==> config.mk <==
export PLATFORM = asap7
export DESIGN_NAME = sem_byte_serializer_flat
export DESIGN_NICKNAME = d
export VERILOG_FILES = /design/src/rtl/sem_byte_serializer_if.sv /design/src/rtl/sem_byte_serializer.sv /design/src/flat_wrapper.sv
export SDC_FILE = /design/constraint.sdc
export NUM_CORES = 1
export LEC_CHECK = 0
export BUFFER_PORTS_ARGS = -buffer_cell BUFx2_ASAP7_75t_R
export CAP_MARGIN = 20
export CELL_PAD_IN_SITES_DETAIL_PLACEMENT = 0
export CELL_PAD_IN_SITES_GLOBAL_PLACEMENT = 1
export CORE_MARGIN = 1.2
export CORE_UTILIZATION = 25
export CORNER = BC
export DETAILED_ROUTE_END_ITERATION = 7
export GPL_TIMING_DRIVEN = 0
export HOLD_SLACK_MARGIN = 5.0
export PLACE_DENSITY = 0.55
export SYNTH_ARGS = -nofsm -noshare
export SYNTH_HDL_FRONTEND = slang
export SYNTH_SLANG_ARGS = --single-unit
==> constraint.sdc <==
# times in ps, capacitances in fF
create_clock -name clk_s -period 354 [get_ports clk_s]
set_clock_uncertainty 15 [all_clocks]
set_input_delay 35.4 -clock clk_s [delete_from_list [all_inputs] [get_ports clk_s]]
set_output_delay 35.4 -clock clk_s [all_outputs]
set_load 2 [all_outputs]
==> src/rtl/sem_byte_serializer_if.sv <==
// Handshake bundle between the word source, the serializer and the
// semaphore mailbox connector on side A.
interface sem_byte_serializer_if #(
  parameter int WIDTH = 8
);
  logic             byte_valid_i;
  logic [WIDTH-1:0] byte_data_i;
  logic             byte_ready_o;
  logic             sema_is_empty_i_s_A;
  logic             sema_write_o_s_A;
  logic             sema_data_o_s_A;
  logic             busy_o;

  // Serializer view.
  modport slave (
    input  byte_valid_i,
    input  byte_data_i,
    input  sema_is_empty_i_s_A,
    output byte_ready_o,
    output sema_write_o_s_A,
    output sema_data_o_s_A,
    output busy_o
  );

  // Word source / connector view.
  modport master (
    output byte_valid_i,
    output byte_data_i,
    output sema_is_empty_i_s_A,
    input  byte_ready_o,
    input  sema_write_o_s_A,
    input  sema_data_o_s_A,
    input  busy_o
  );
endinterface

==> src/rtl/sem_byte_serializer.sv <==
// Side-A producer: frames a parallel word (start bit, data bits, optional
// even parity) and pushes it one bit per mailbox slot, writing only when the
// connector reports the slot empty.
//
//  state  | meaning
//  IDLE   | ready for a word, no frame in progress
//  START  | sending the start bit (always 1)
//  DATA   | sending data bit bit_cnt in MSB_FIRST order
//  PARITY | sending the even-parity bit
module sem_byte_serializer #(
  parameter int WIDTH     = 8,
  parameter bit MSB_FIRST = 1'b1,
  parameter bit PARITY_EN = 1'b1
) (
  input  logic                 clk_s,
  input  logic                 rst_s,
  sem_byte_serializer_if.slave bus
);

  localparam int CNT_W = (WIDTH > 1) ? $clog2(WIDTH) : 1;

  typedef enum logic [1:0] {
    IDLE   = 2'd0,
    START  = 2'd1,
    DATA   = 2'd2,
    PARITY = 2'd3
  } state_t;

  state_t           state;
  state_t           state_nxt;
  logic [WIDTH-1:0] shift_q;
  logic             par_q;
  logic [CNT_W-1:0] bit_cnt;
  logic             write_q;
  logic             data_q;

  logic             sending;
  logic             accept;
  logic             fire;
  logic             cur_bit;
  logic             last_data;

  // write_q doubles as the guard: the connector's empty flag is stale during
  // the write cycle, so the strobe cycle itself is never a decision cycle.
  // The bit is retired at the edge that ends the strobe cycle.
  assign accept    = bus.byte_valid_i && (state == IDLE);
  assign fire      = sending && !write_q && bus.sema_is_empty_i_s_A;
  assign last_data = (bit_cnt == CNT_W'(WIDTH - 1));

  // State register.
  always_ff @(posedge clk_s) begin
    if (rst_s) state <= IDLE;
    else       state <= state_nxt;
  end

  // Next-state: advance only when the current bit's strobe cycle ends.
  always_comb begin
    state_nxt = state;
    case (state)
      IDLE:   if (accept)  state_nxt = START;
      START:  if (write_q) state_nxt = DATA;
      DATA:   if (write_q && last_data) state_nxt = PARITY_EN ? PARITY : IDLE;
      PARITY: if (write_q) state_nxt = IDLE;
      default: state_nxt = IDLE;
    endcase
  end

  // Outputs and the bit currently on offer.
  always_comb begin
    sending          = (state != IDLE);
    bus.byte_ready_o = (state == IDLE) && !rst_s;
    bus.busy_o       = sending;
    bus.sema_write_o_s_A = write_q;
    bus.sema_data_o_s_A  = data_q;
    cur_bit = 1'b0;
    case (state)
      START:   cur_bit = 1'b1;
      DATA:    cur_bit = MSB_FIRST ? shift_q[WIDTH-1] : shift_q[0];
      PARITY:  cur_bit = par_q;
      default: cur_bit = 1'b0;
    endcase
  end

  // Datapath: capture, registered strobe/data, shift and bit count.
  always_ff @(posedge clk_s) begin
    if (rst_s) begin
      write_q <= 1'b0;
      data_q  <= 1'b0;
      shift_q <= '0;
      par_q   <= 1'b0;
      bit_cnt <= '0;
    end else begin
      write_q <= fire;
      if (fire) data_q <= cur_bit;
      if (accept) begin
        shift_q <= bus.byte_data_i;
        par_q   <= ^bus.byte_data_i;
        bit_cnt <= '0;
      end else if ((state == DATA) && write_q) begin
        shift_q <= MSB_FIRST ? (shift_q << 1) : (shift_q >> 1);
        bit_cnt <= last_data ? '0 : bit_cnt + CNT_W'(1);
      end
    end
  end

endmodule
==> src/flat_wrapper.sv <==
// flat-port wrapper written by rule: the top's interface ports become plain ports
module sem_byte_serializer_flat 
#(
  parameter int WIDTH     = 8,
  parameter bit MSB_FIRST = 1'b1,
  parameter bit PARITY_EN = 1'b1
)
  (clk_s, rst_s, bus_byte_valid_i, bus_byte_data_i, bus_sema_is_empty_i_s_A, bus_byte_ready_o, bus_sema_write_o_s_A, bus_sema_data_o_s_A, bus_busy_o);
  sem_byte_serializer_if #(.WIDTH(WIDTH)) bus_i ();
  input  logic clk_s;
  input  logic rst_s;
  input wire logic [$bits(bus_i.byte_valid_i)-1:0] bus_byte_valid_i;
  input wire logic [$bits(bus_i.byte_data_i)-1:0] bus_byte_data_i;
  input wire logic [$bits(bus_i.sema_is_empty_i_s_A)-1:0] bus_sema_is_empty_i_s_A;
  output wire logic [$bits(bus_i.byte_ready_o)-1:0] bus_byte_ready_o;
  output wire logic [$bits(bus_i.sema_write_o_s_A)-1:0] bus_sema_write_o_s_A;
  output wire logic [$bits(bus_i.sema_data_o_s_A)-1:0] bus_sema_data_o_s_A;
  output wire logic [$bits(bus_i.busy_o)-1:0] bus_busy_o;
  assign bus_i.byte_valid_i = bus_byte_valid_i;
  assign bus_i.byte_data_i = bus_byte_data_i;
  assign bus_i.sema_is_empty_i_s_A = bus_sema_is_empty_i_s_A;
  assign bus_byte_ready_o = bus_i.byte_ready_o;
  assign bus_sema_write_o_s_A = bus_i.sema_write_o_s_A;
  assign bus_sema_data_o_s_A = bus_i.sema_data_o_s_A;
  assign bus_busy_o = bus_i.busy_o;
  sem_byte_serializer #(.WIDTH(WIDTH), .MSB_FIRST(MSB_FIRST), .PARITY_EN(PARITY_EN)) u_core (.clk_s(clk_s), .rst_s(rst_s), .bus(bus_i));
endmodule
==> results of run 1 <==
-- report_power, final --
group / switching [mW] / internal, mW / leakage [nW]
clock: 0.0217 / 0.0116 / 0.130
sequential: 0.00260 / 0.0737 / 2.60
combinational: 0.0182 / 0.0227 / 6.40
total: 0.0425 / 0.108 / 9.13
-- path summary, 6_finish.rpt --
check | start | end | slack [ps] | depth (start not counted)
max reg2reg | u_core.state[1] | u_core.shift_q[0] | 176 | 5
min | rst_s | u_core.shift_q[5] | 5 | 2
max | u_core.state[1] | bus_byte_ready_o | 166 | 4
min reg2reg | u_core.shift_q[4] | u_core.shift_q[4] | 25 | 1
-- flip-flops by register name (all words and copies together), names as in the netlist --
name	cells
u_core.shift_q	8
u_core.bit_cnt	3
u_core.state	2
u_core.bus.sema_data_o_s_A	1
u_core.bus.sema_write_o_s_A	1
u_core.par_q	1
-- layer usage --
layer / routed length [microns] / global-route usage / share of wire / vias up
M1: - / - / - / 351
M2: 102 / 0.0742 / 0.45 / 425
M3: 95 / 0.0561 / 0.42 / 35
M4: 21 / 0.0195 / 0.093 / 6
M5: 6 / 0.0132 / 0.027 / 0
M6: 0 / 0 / 0 / 0
M7: 0 / 0 / 0 / -
-- metrics by stage --
stage / cell area, sq um / worst slack, ps / std cells
floorplan: 13.0 / 182 / 92
global placement: 15.5 / 172 / 158
detailed placement: 15.5 / 171 / 158
CTS: 15.7 / 164 / 161
global route: 15.7 / 158 / 161
finish: 15.7 / 166 / 161
-- worst max-delay path: stages, from the launching register on --
cell and delay, ps:
DFFHQNx1 45, BUFx6f 20, NAND2x1 15, NOR2x1 9, BUFx2 17
-- cell type report --
class | instances | share of cell area
Tap cell | 52 | 0.0965
Sequential cell | 16 | 0.297
Buffer | 5 | 0.0380
Multi-Input combinational cell | 62 | 0.465
Clock buffer | 3 | 0.0139
Inverter | 9 | 0.0250
Timing Repair Buffer | 14 | 0.0649
-- logic make-up after synthesis --
group | count (synthesis)
buf+inv | 14
flops | 16
simple gates | 29
compound gates | 24
xor+xnor | 9
-- placed cells by master, fill, tap and decap left out --
master | Yosys | layout
AND3x4 | 1 | 1
BUFx3 | 1 | 1
OR3x1 | 1 | 1
AOI211x1 | 6 | 6
DFFHQNx1 | 16 | 16
INVx1 | 9 | 9
NOR2x1 | 3 | 3
AND2x2 | 6 | 6
OR4x1 | 1 | 1
NAND3x1 | 1 | 1
XOR2x2 | 1 | 1
AO21x1 | 2 | 2
OR5x1 | 2 | 2
OA21x2 | 3 | 3
XNOR2x2 | 8 | 8
OAI21x1 | 2 | 2
AO22x1 | 1 | 1
BUFx2 | 1 | 18
BUFx6f | 3 | 3
OA211x2 | 9 | 9
AND3x1 | 4 | 4
NAND2x1 | 10 | 10
AOI21x1 | 1 | 1
==> results.toml, run 1 <==
[status]
status = "finished, final reports clean"

[global_route]
grt_pass1_vias = 840
grt_pass1_wl_microns = 376
grt-ovfl-total = 0
grt_max_degree = 11
groute.usage.overall = 0.0330

[synthesis]
synth_comb_area_leader = "compound AO/OA/AOI/OAI gates"
yosysUniqueCellTypes = 23
synth_most_common_cell = "DFFHQNx1"
ys.flop_type = "DFFHQNx1"
yosys.area_share.simple = 0.216
ys_seq_elements = 16
synth_seq_area_share = 0.360
synth_area_per_cell_sq_um = 0.141
synth_area_leaders = "DFFHQNx1 36%, XNOR2x2 9.9%, AOI211x1 8.1%, OA211x2 8.1%, NAND2x1 6.7%"
synth_xor_area_frac = 0.111
synth_fa_ha_area_frac = 0
syn_nets = 104
synthesis.area_sq_um = 13.0
synth.top_cells.by_count = "16 x DFFHQNx1, 10 x NAND2x1, 9 x INVx1, 9 x OA211x2, 8 x XNOR2x2"
ys_warn_count = 1
yosysTopAreaCell = "DFFHQNx1"
synth_compound_area_frac = 0.236
synth_cells = 92
synth_top_cell_area_share = 0.360
async_flop_share = 0

[sta]
setup_viol = 0
tightestPinTransition_ps = 63.6
slew_viol_final = 0
rsz0062_at_grt = "false"
hold_viol_final = 0
min_period_over_period = 0.532
finalHoldWorstSlack_ps = 4.93
fin_crit_ps = 188
finalSetupTns_ps = 0
fmaxAchievable_ghz = 5.31
relSlewSlack = 0.801

[power]
vdd_drop_max_v = 0.00130
powerDensity_nw_per_um2 = 9580
total_power_uw = 151
p_leak_nw = 9.13

[detailed_routing]
viasPerCell = 5.07
first_pass_iters = 2
drcViolationCount = 0
routed_wl_microns = 226
vias = 817
drtIter0Drc = 18
wl_per_cell_microns = 1.40
route.antenna.remaining_nets = 0

[floorplan]
std_cell_rows = 26
die_h_microns = 9.60
fp.dieW_microns = 9.60
ios = 16
start_util = 0.259
core_sq_um = 50.0
die_area_sq_um = 92.2

[clock_network]
postCtsSetupRepairBufs = 0
ctsHtreeMaxLevel = 1
cts_root_buffer = "BUFx2"
cts_tree = "built"
clk_latency_ps = 32
postCtsHoldBufs = 0
cts_buffers = 3
clock-sinks = 16
cts.reportedPaths.clkPinSlew_ps = 21
post_cts_resized = 0
cts.path.max_buffers = 2

[placement]
portBuffers = 14
place_congestion = 0.503
hpwl_microns = 178

[layout]
drive_above_1_share = 0.459
num_antenna_cells = 0
syn_to_final_growth_pct = 21.3
fin_util = 0.314
ff_latch_area_sq_um = 4.67
finalNetCount = 123
multi_input_area_sq_um = 7.30
final.fill_count = 235

[job]
cap_violations = 0

[worst_setup_path]
critPathLaunchType = "flip-flop"
arrival_ps = 138
required_ps = 304
crit_fanout = 10
endpoint_kind = "primary output"
critPathKind = "flip-flop to primary output"

[min_path]
min_path_type = "primary input to flip-flop"
Power figures use the tool's default switching activity.
==> run 2: changes to the inputs <==
Settings changed: PLACE_DENSITY 0.55 to 0.57.
Clock period 354 ps to 170 ps, I/O delays scaled along.
==> results.toml, run 2 (synthesis results as in run 1) <==
[status]
status = "finished, final reports clean"

[floorplan]
ios = 16
core_sq_um = 50.0
die_area_sq_um = 92.2
start_util = 0.259
fp.dieW_microns = 9.60
die_h_microns = 9.60
std_cell_rows = 26

[layout]
finalNetCount = 140
largest_reg_flops = 8
top_regs = "u_core.shift_q: 8 flops, u_core.bit_cnt: 3 flops, u_core.state: 2 flops"
drive_above_1_share = 0.535
multi_input_area_sq_um = 7.30
final_cells = 179
num_antenna_cells = 0
top_register = "u_core.shift_q"
layout_commonest_cell = "BUFx2"
ff_latch_area_sq_um = 4.67
final.fill_count = 255
syn_to_final_growth_pct = 31.9
final_cell_mix = "29 x BUFx2, 16 x DFFHQNx1, 10 x NAND2x1, 9 x INVx1, 9 x OA211x2"

[clock_network]
cts_tree = "built"
cts.reportedPaths.clkPinSlew_ps = 22
cts_root_buffer = "BUFx2"
clock-sinks = 16
ctsHtreeMaxLevel = 1
post_cts_resized = 0
cts_buffers = 3
clk_latency_ps = 33
cts.path.max_buffers = 2

[worst_setup_path]
slowest_delay_ps = 44
r2r_cells = 5
crit_fanout = 8
r2r_slack_ps = 2
crit_path_end = "u_core.shift_q[6]"
endpoint_kind = "flip-flop"
crit_path_start = "u_core.state[1]"
cp_slowest_cell = "DFFHQNx1"
arrival_ps = 175
timing.rr.start = "u_core.state[1]"
required_ps = 178
r2r-end = "u_core.shift_q[6]"
crit_chain = "BUFx6f -> AND2x2 -> OA21x2 -> OA211x2 -> AOI211x1"
critPathKind = "flip-flop to flip-flop"
critPathLaunchType = "flip-flop"

[placement]
place_congestion = 0.496
placed_cells = 158
pre_cts_ws_ps = -8.46
portBuffers = 14
hpwl_microns = 181

[power]
powerDensity_nw_per_um2 = 19900
netSwitchingPower_uw = 95.4
p_sw_frac = 0.280
vdd_drop_max_v = 0.00321
p_seq_frac = 0.465
clkPwrFrac = 0.258
total_power_uw = 341
pwr-share-comb = 0.276
power.internal_uw = 246
p_leak_nw = 10.3

[min_path]
min_path_cells = 4
min_path_type = "primary input to flip-flop"

[global_route]
grt_pass1_vias = 905
grt-ovfl-total = 0
groute.usage.overall = 0.0359
grt_max_degree = 11
grt_pass1_wl_microns = 417

[detailed_routing]
drtIter0Drc = 11
vias = 890
route.antenna.remaining_nets = 0
viasPerCell = 4.97
first_pass_iters = 4
drcViolationCount = 0
routed_wl_microns = 243
wl_per_cell_microns = 1.36

[sta]
slew_viol_final = 0
setup_viol = 0
tightestPinTransition_ps = 32.2
min_period_over_period = 0.985
hold_viol_final = 0
relSlewSlack = 0.899
fin_crit_ps = 168
rsz0062_at_grt = "true"
fin_ws_ps = 2.50
fmaxAchievable_ghz = 5.97

[job]
cap_violations = 0
## run 2: cell count changes in the layout (fill, tap and decap cells not counted), sizes merged
cell / previous run / this run
BUF: 22 / 40
## run 2: metal layers
layer | wire length (microns) | share of wire | vias up | track usage
M1 | - | - | 386 | -
M2 | 109 | 0.45 | 465 | 0.0828
M3 | 110 | 0.45 | 36 | 0.0669
M4 | 20 | 0.082 | 3 | 0.0195
M5 | 2 | 0.0082 | 0 | 0.00567
M6 | 0 | 0 | 0 | 0
M7 | 0 | 0 | - | 0
## run 2: worst min-delay path by stage
stage,start,end
global placement,rst_s,u_core.shift_q[6]
floorplan,bus_byte_data_i[0],u_core.shift_q[0]
CTS,bus_sema_is_empty_i_s_A,u_core.bus.sema_write_o_s_A
detailed placement,rst_s,u_core.shift_q[5]
finish,bus_byte_data_i[0],u_core.shift_q[0]
global route,bus_sema_is_empty_i_s_A,u_core.bus.sema_write_o_s_A
## run 2: per-stage QoR
stage | area (sq um) | setup TNS (ps) | hold slack [ps] | utilization
final | 17.1 | 0 | 5.44 | 0.342
after global routing | 17.1 | -13.3 | 5.64 | 0.342
after CTS | 17.2 | 0 | 5.32 | 0.343
after detailed placement | 15.5 | -13.0 | 24.0 | 0.310
after global placement | 15.5 | -13.1 | 23.8 | 0.310
after floorplan | 13.0 | 0 | 16.4 | -
## run 2: area by class of cell
cell class,instances,share of cell area
tap,52,0.0887
buffer,4,0.0264
inverter,9,0.0230
clock buffer,4,0.0196
sequential,16,0.273
timing repair buffer,32,0.142
multi-input combinational,62,0.427
## run 2: worst max-delay path, delay by kind of cell (launching register included)
kind | cells | cell delay, ps
simple gates | 1 | 17
compound gates | 3 | 61
buf+inv | 1 | 19
flops | 1 | 44
## run 2: timing repair
| action | 4_1_cts | 5_1_grt |
|---|---|---|
| hold buffers | 11 | 0 |
| hold endpoints to repair | 12 | 0 |
| setup endpoints to repair | 8 | 8 |
| setup buffers | 6 | 1 |
| pin swaps | 1 | 0 |
## run 2: power by group through the flow
stage | sequential, mW | combinational, mW | clock [mW]
after floorplan | 0.164 | 0.0705 | 0
final | 0.159 | 0.0942 | 0.0880
after global routing | 0.159 | 0.0995 | 0.0931
after detailed placement | 0.164 | 0.0864 | 0
after global placement | 0.164 | 0.0861 | 0
after CTS | 0.159 | 0.0971 | 0.0897
==> run 3: changes to the inputs <==
Settings changed: PLACE_DENSITY 0.57 to 0.55.
Clock period 170 ps to 214 ps, I/O delays scaled along.
==> results.toml, run 3 (synthesis results as in run 1) <==
[placement]
placed_cells = 158
portBuffers = 14
hpwl_microns = 178
place_congestion = 0.503
postPlaceCellArea_sq_um = 15.5

[clock_network]
cts_buffers = 3
postCtsHoldBufs = 5
cts.reportedPaths.clkPinSlew_ps = 21
clk_latency_ps = 32
post_cts_resized = 0
ctsHtreeMaxLevel = 1
cts_tree = "built"
cts.path.max_buffers = 2
clock-sinks = 16
postCtsSetupRepairBufs = 0
cts_root_buffer = "BUFx2"

[power]
powerDensity_nw_per_um2 = 15600
vdd_drop_max_v = 0.00215
p_leak_nw = 9.35
total_power_uw = 251

[detailed_routing]
viasPerCell = 5.13
vias = 851
wl_per_cell_microns = 1.38
drcViolationCount = 0
routed_wl_microns = 229
first_pass_iters = 2
route.antenna.remaining_nets = 0
drtIter0Drc = 24

[sta]
fmaxAchievable_ghz = 5.64
slew_viol_final = 0
finalSetupTns_ps = 0
setup_viol = 0
hold_viol_final = 0
rsz0062_at_grt = "false"
min_period_over_period = 0.828
fin_crit_ps = 177
tightestPinTransition_ps = 63.4
relSlewSlack = 0.802

[floorplan]
ios = 16
die_h_microns = 9.60
std_cell_rows = 26
core_sq_um = 50.0
die_area_sq_um = 92.2
fp.dieW_microns = 9.60
start_util = 0.259

[worst_setup_path]
endpoint_kind = "flip-flop"
r2r_slack_ps = 37
critPathKind = "flip-flop to flip-flop"
r2r_cells = 5
arrival_ps = 189
cp_slowest_cell = "DFFHQNx1"
crit_fanout = 10
crit_path_frequent_cell = "AND2x2"
crit_buf_inv = 1
crit_chain = "BUFx6f -> AND2x2 -> OAI21x1 -> AO22x1 -> AND2x2"
crit_family = "compound AO/OA/AOI/OAI gates"
timing.rr.start = "u_core.state[1]"
critPathLaunchType = "flip-flop"
required_ps = 226
slowest_delay_ps = 45
r2r-end = "u_core.shift_q[0]"

[min_path]
hp-start = "bus_byte_data_i[4]"
min_delay_worst_endpoint = "u_core.shift_q[4]"
min_path_type = "primary input to flip-flop"
min_path_cells = 4

[layout]
syn_to_final_growth_pct = 24.1
num_antenna_cells = 0
finalNetCount = 128
top_register = "u_core.shift_q"
fin_util = 0.321
final_cell_mix = "23 x BUFx2, 16 x DFFHQNx1, 10 x NAND2x1, 9 x INVx1, 9 x OA211x2"
fin_area_sq_um = 16.1
largest_reg_flops = 8
final.fill_count = 236
final_cells = 166
top_regs = "u_core.shift_q: 8 flops, u_core.bit_cnt: 3 flops, u_core.state: 2 flops"
layout_commonest_cell = "BUFx2"
drive_above_1_share = 0.482

[global_route]
grt_max_degree = 11
grt-ovfl-total = 0
grt_pass1_wl_microns = 385
grt_pass1_vias = 857
groute.usage.overall = 0.0337

[status]
status = "finished, final reports clean"

[job]
cap_violations = 0
==> run 3: where the power goes <==
group	switching (mW)	total (mW)	internal (mW)
Clock	0.0361	0.0553	0.0192
Combinational	0.0305	0.0697	0.0391
Sequential	0.00431	0.126	0.122
==> run 3: worst max-delay path by stage <==
stage	from	end	slack, ps	depth (start not counted)
6_report	u_core.state[1]	u_core.shift_q[0]	37	5
5_1_grt	u_core.state[1]	u_core.shift_q[0]	31	5
4_1_cts	u_core.state[1]	u_core.shift_q[0]	36	5
3_5_place_dp	u_core.state[1]	u_core.shift_q[0]	31	5
3_3_place_gp	u_core.state[1]	u_core.shift_q[0]	32	5
2_1_floorplan	u_core.state[1]	u_core.shift_q[0]	42	5
==> run 3: area by class of cell <==
type                       count  area (sq um)  share of cell area
clock buffer                   3         0.219              0.0136
inverter                       9         0.394              0.0245
sequential                    16          4.67               0.290
multi-input combinational     62          7.30               0.454
tap                           52          1.52              0.0943
buffer                         5         0.598              0.0372
timing repair buffer          19          1.39              0.0861
==> run 3: worst register-to-register path, stage by stage (launching register included) <==
cell	delay, ps
DFFHQNx1	45
BUFx6f	20
AND2x2	18
OAI21x1	31
AO22x1	28
AND2x2	15
==> run 3: routing by layer <==
metal  up-vias  track usage  wire length [microns]
M4           6       0.0195                     23
M2         447       0.0766                    101
M3          37       0.0575                     99
M6           0            0                      0
M7           -            0                      0
M5           0       0.0123                      4
M1         361            -                      -
==> run 3: stage by stage <==
stage	hold slack, ps	setup slack (ps)
finish	4.81	36.8
floorplan	20.8	42.1
detailed placement	24.6	31.4
CTS	5.19	36.0
global placement	24.6	31.9
global route	5.52	31.1
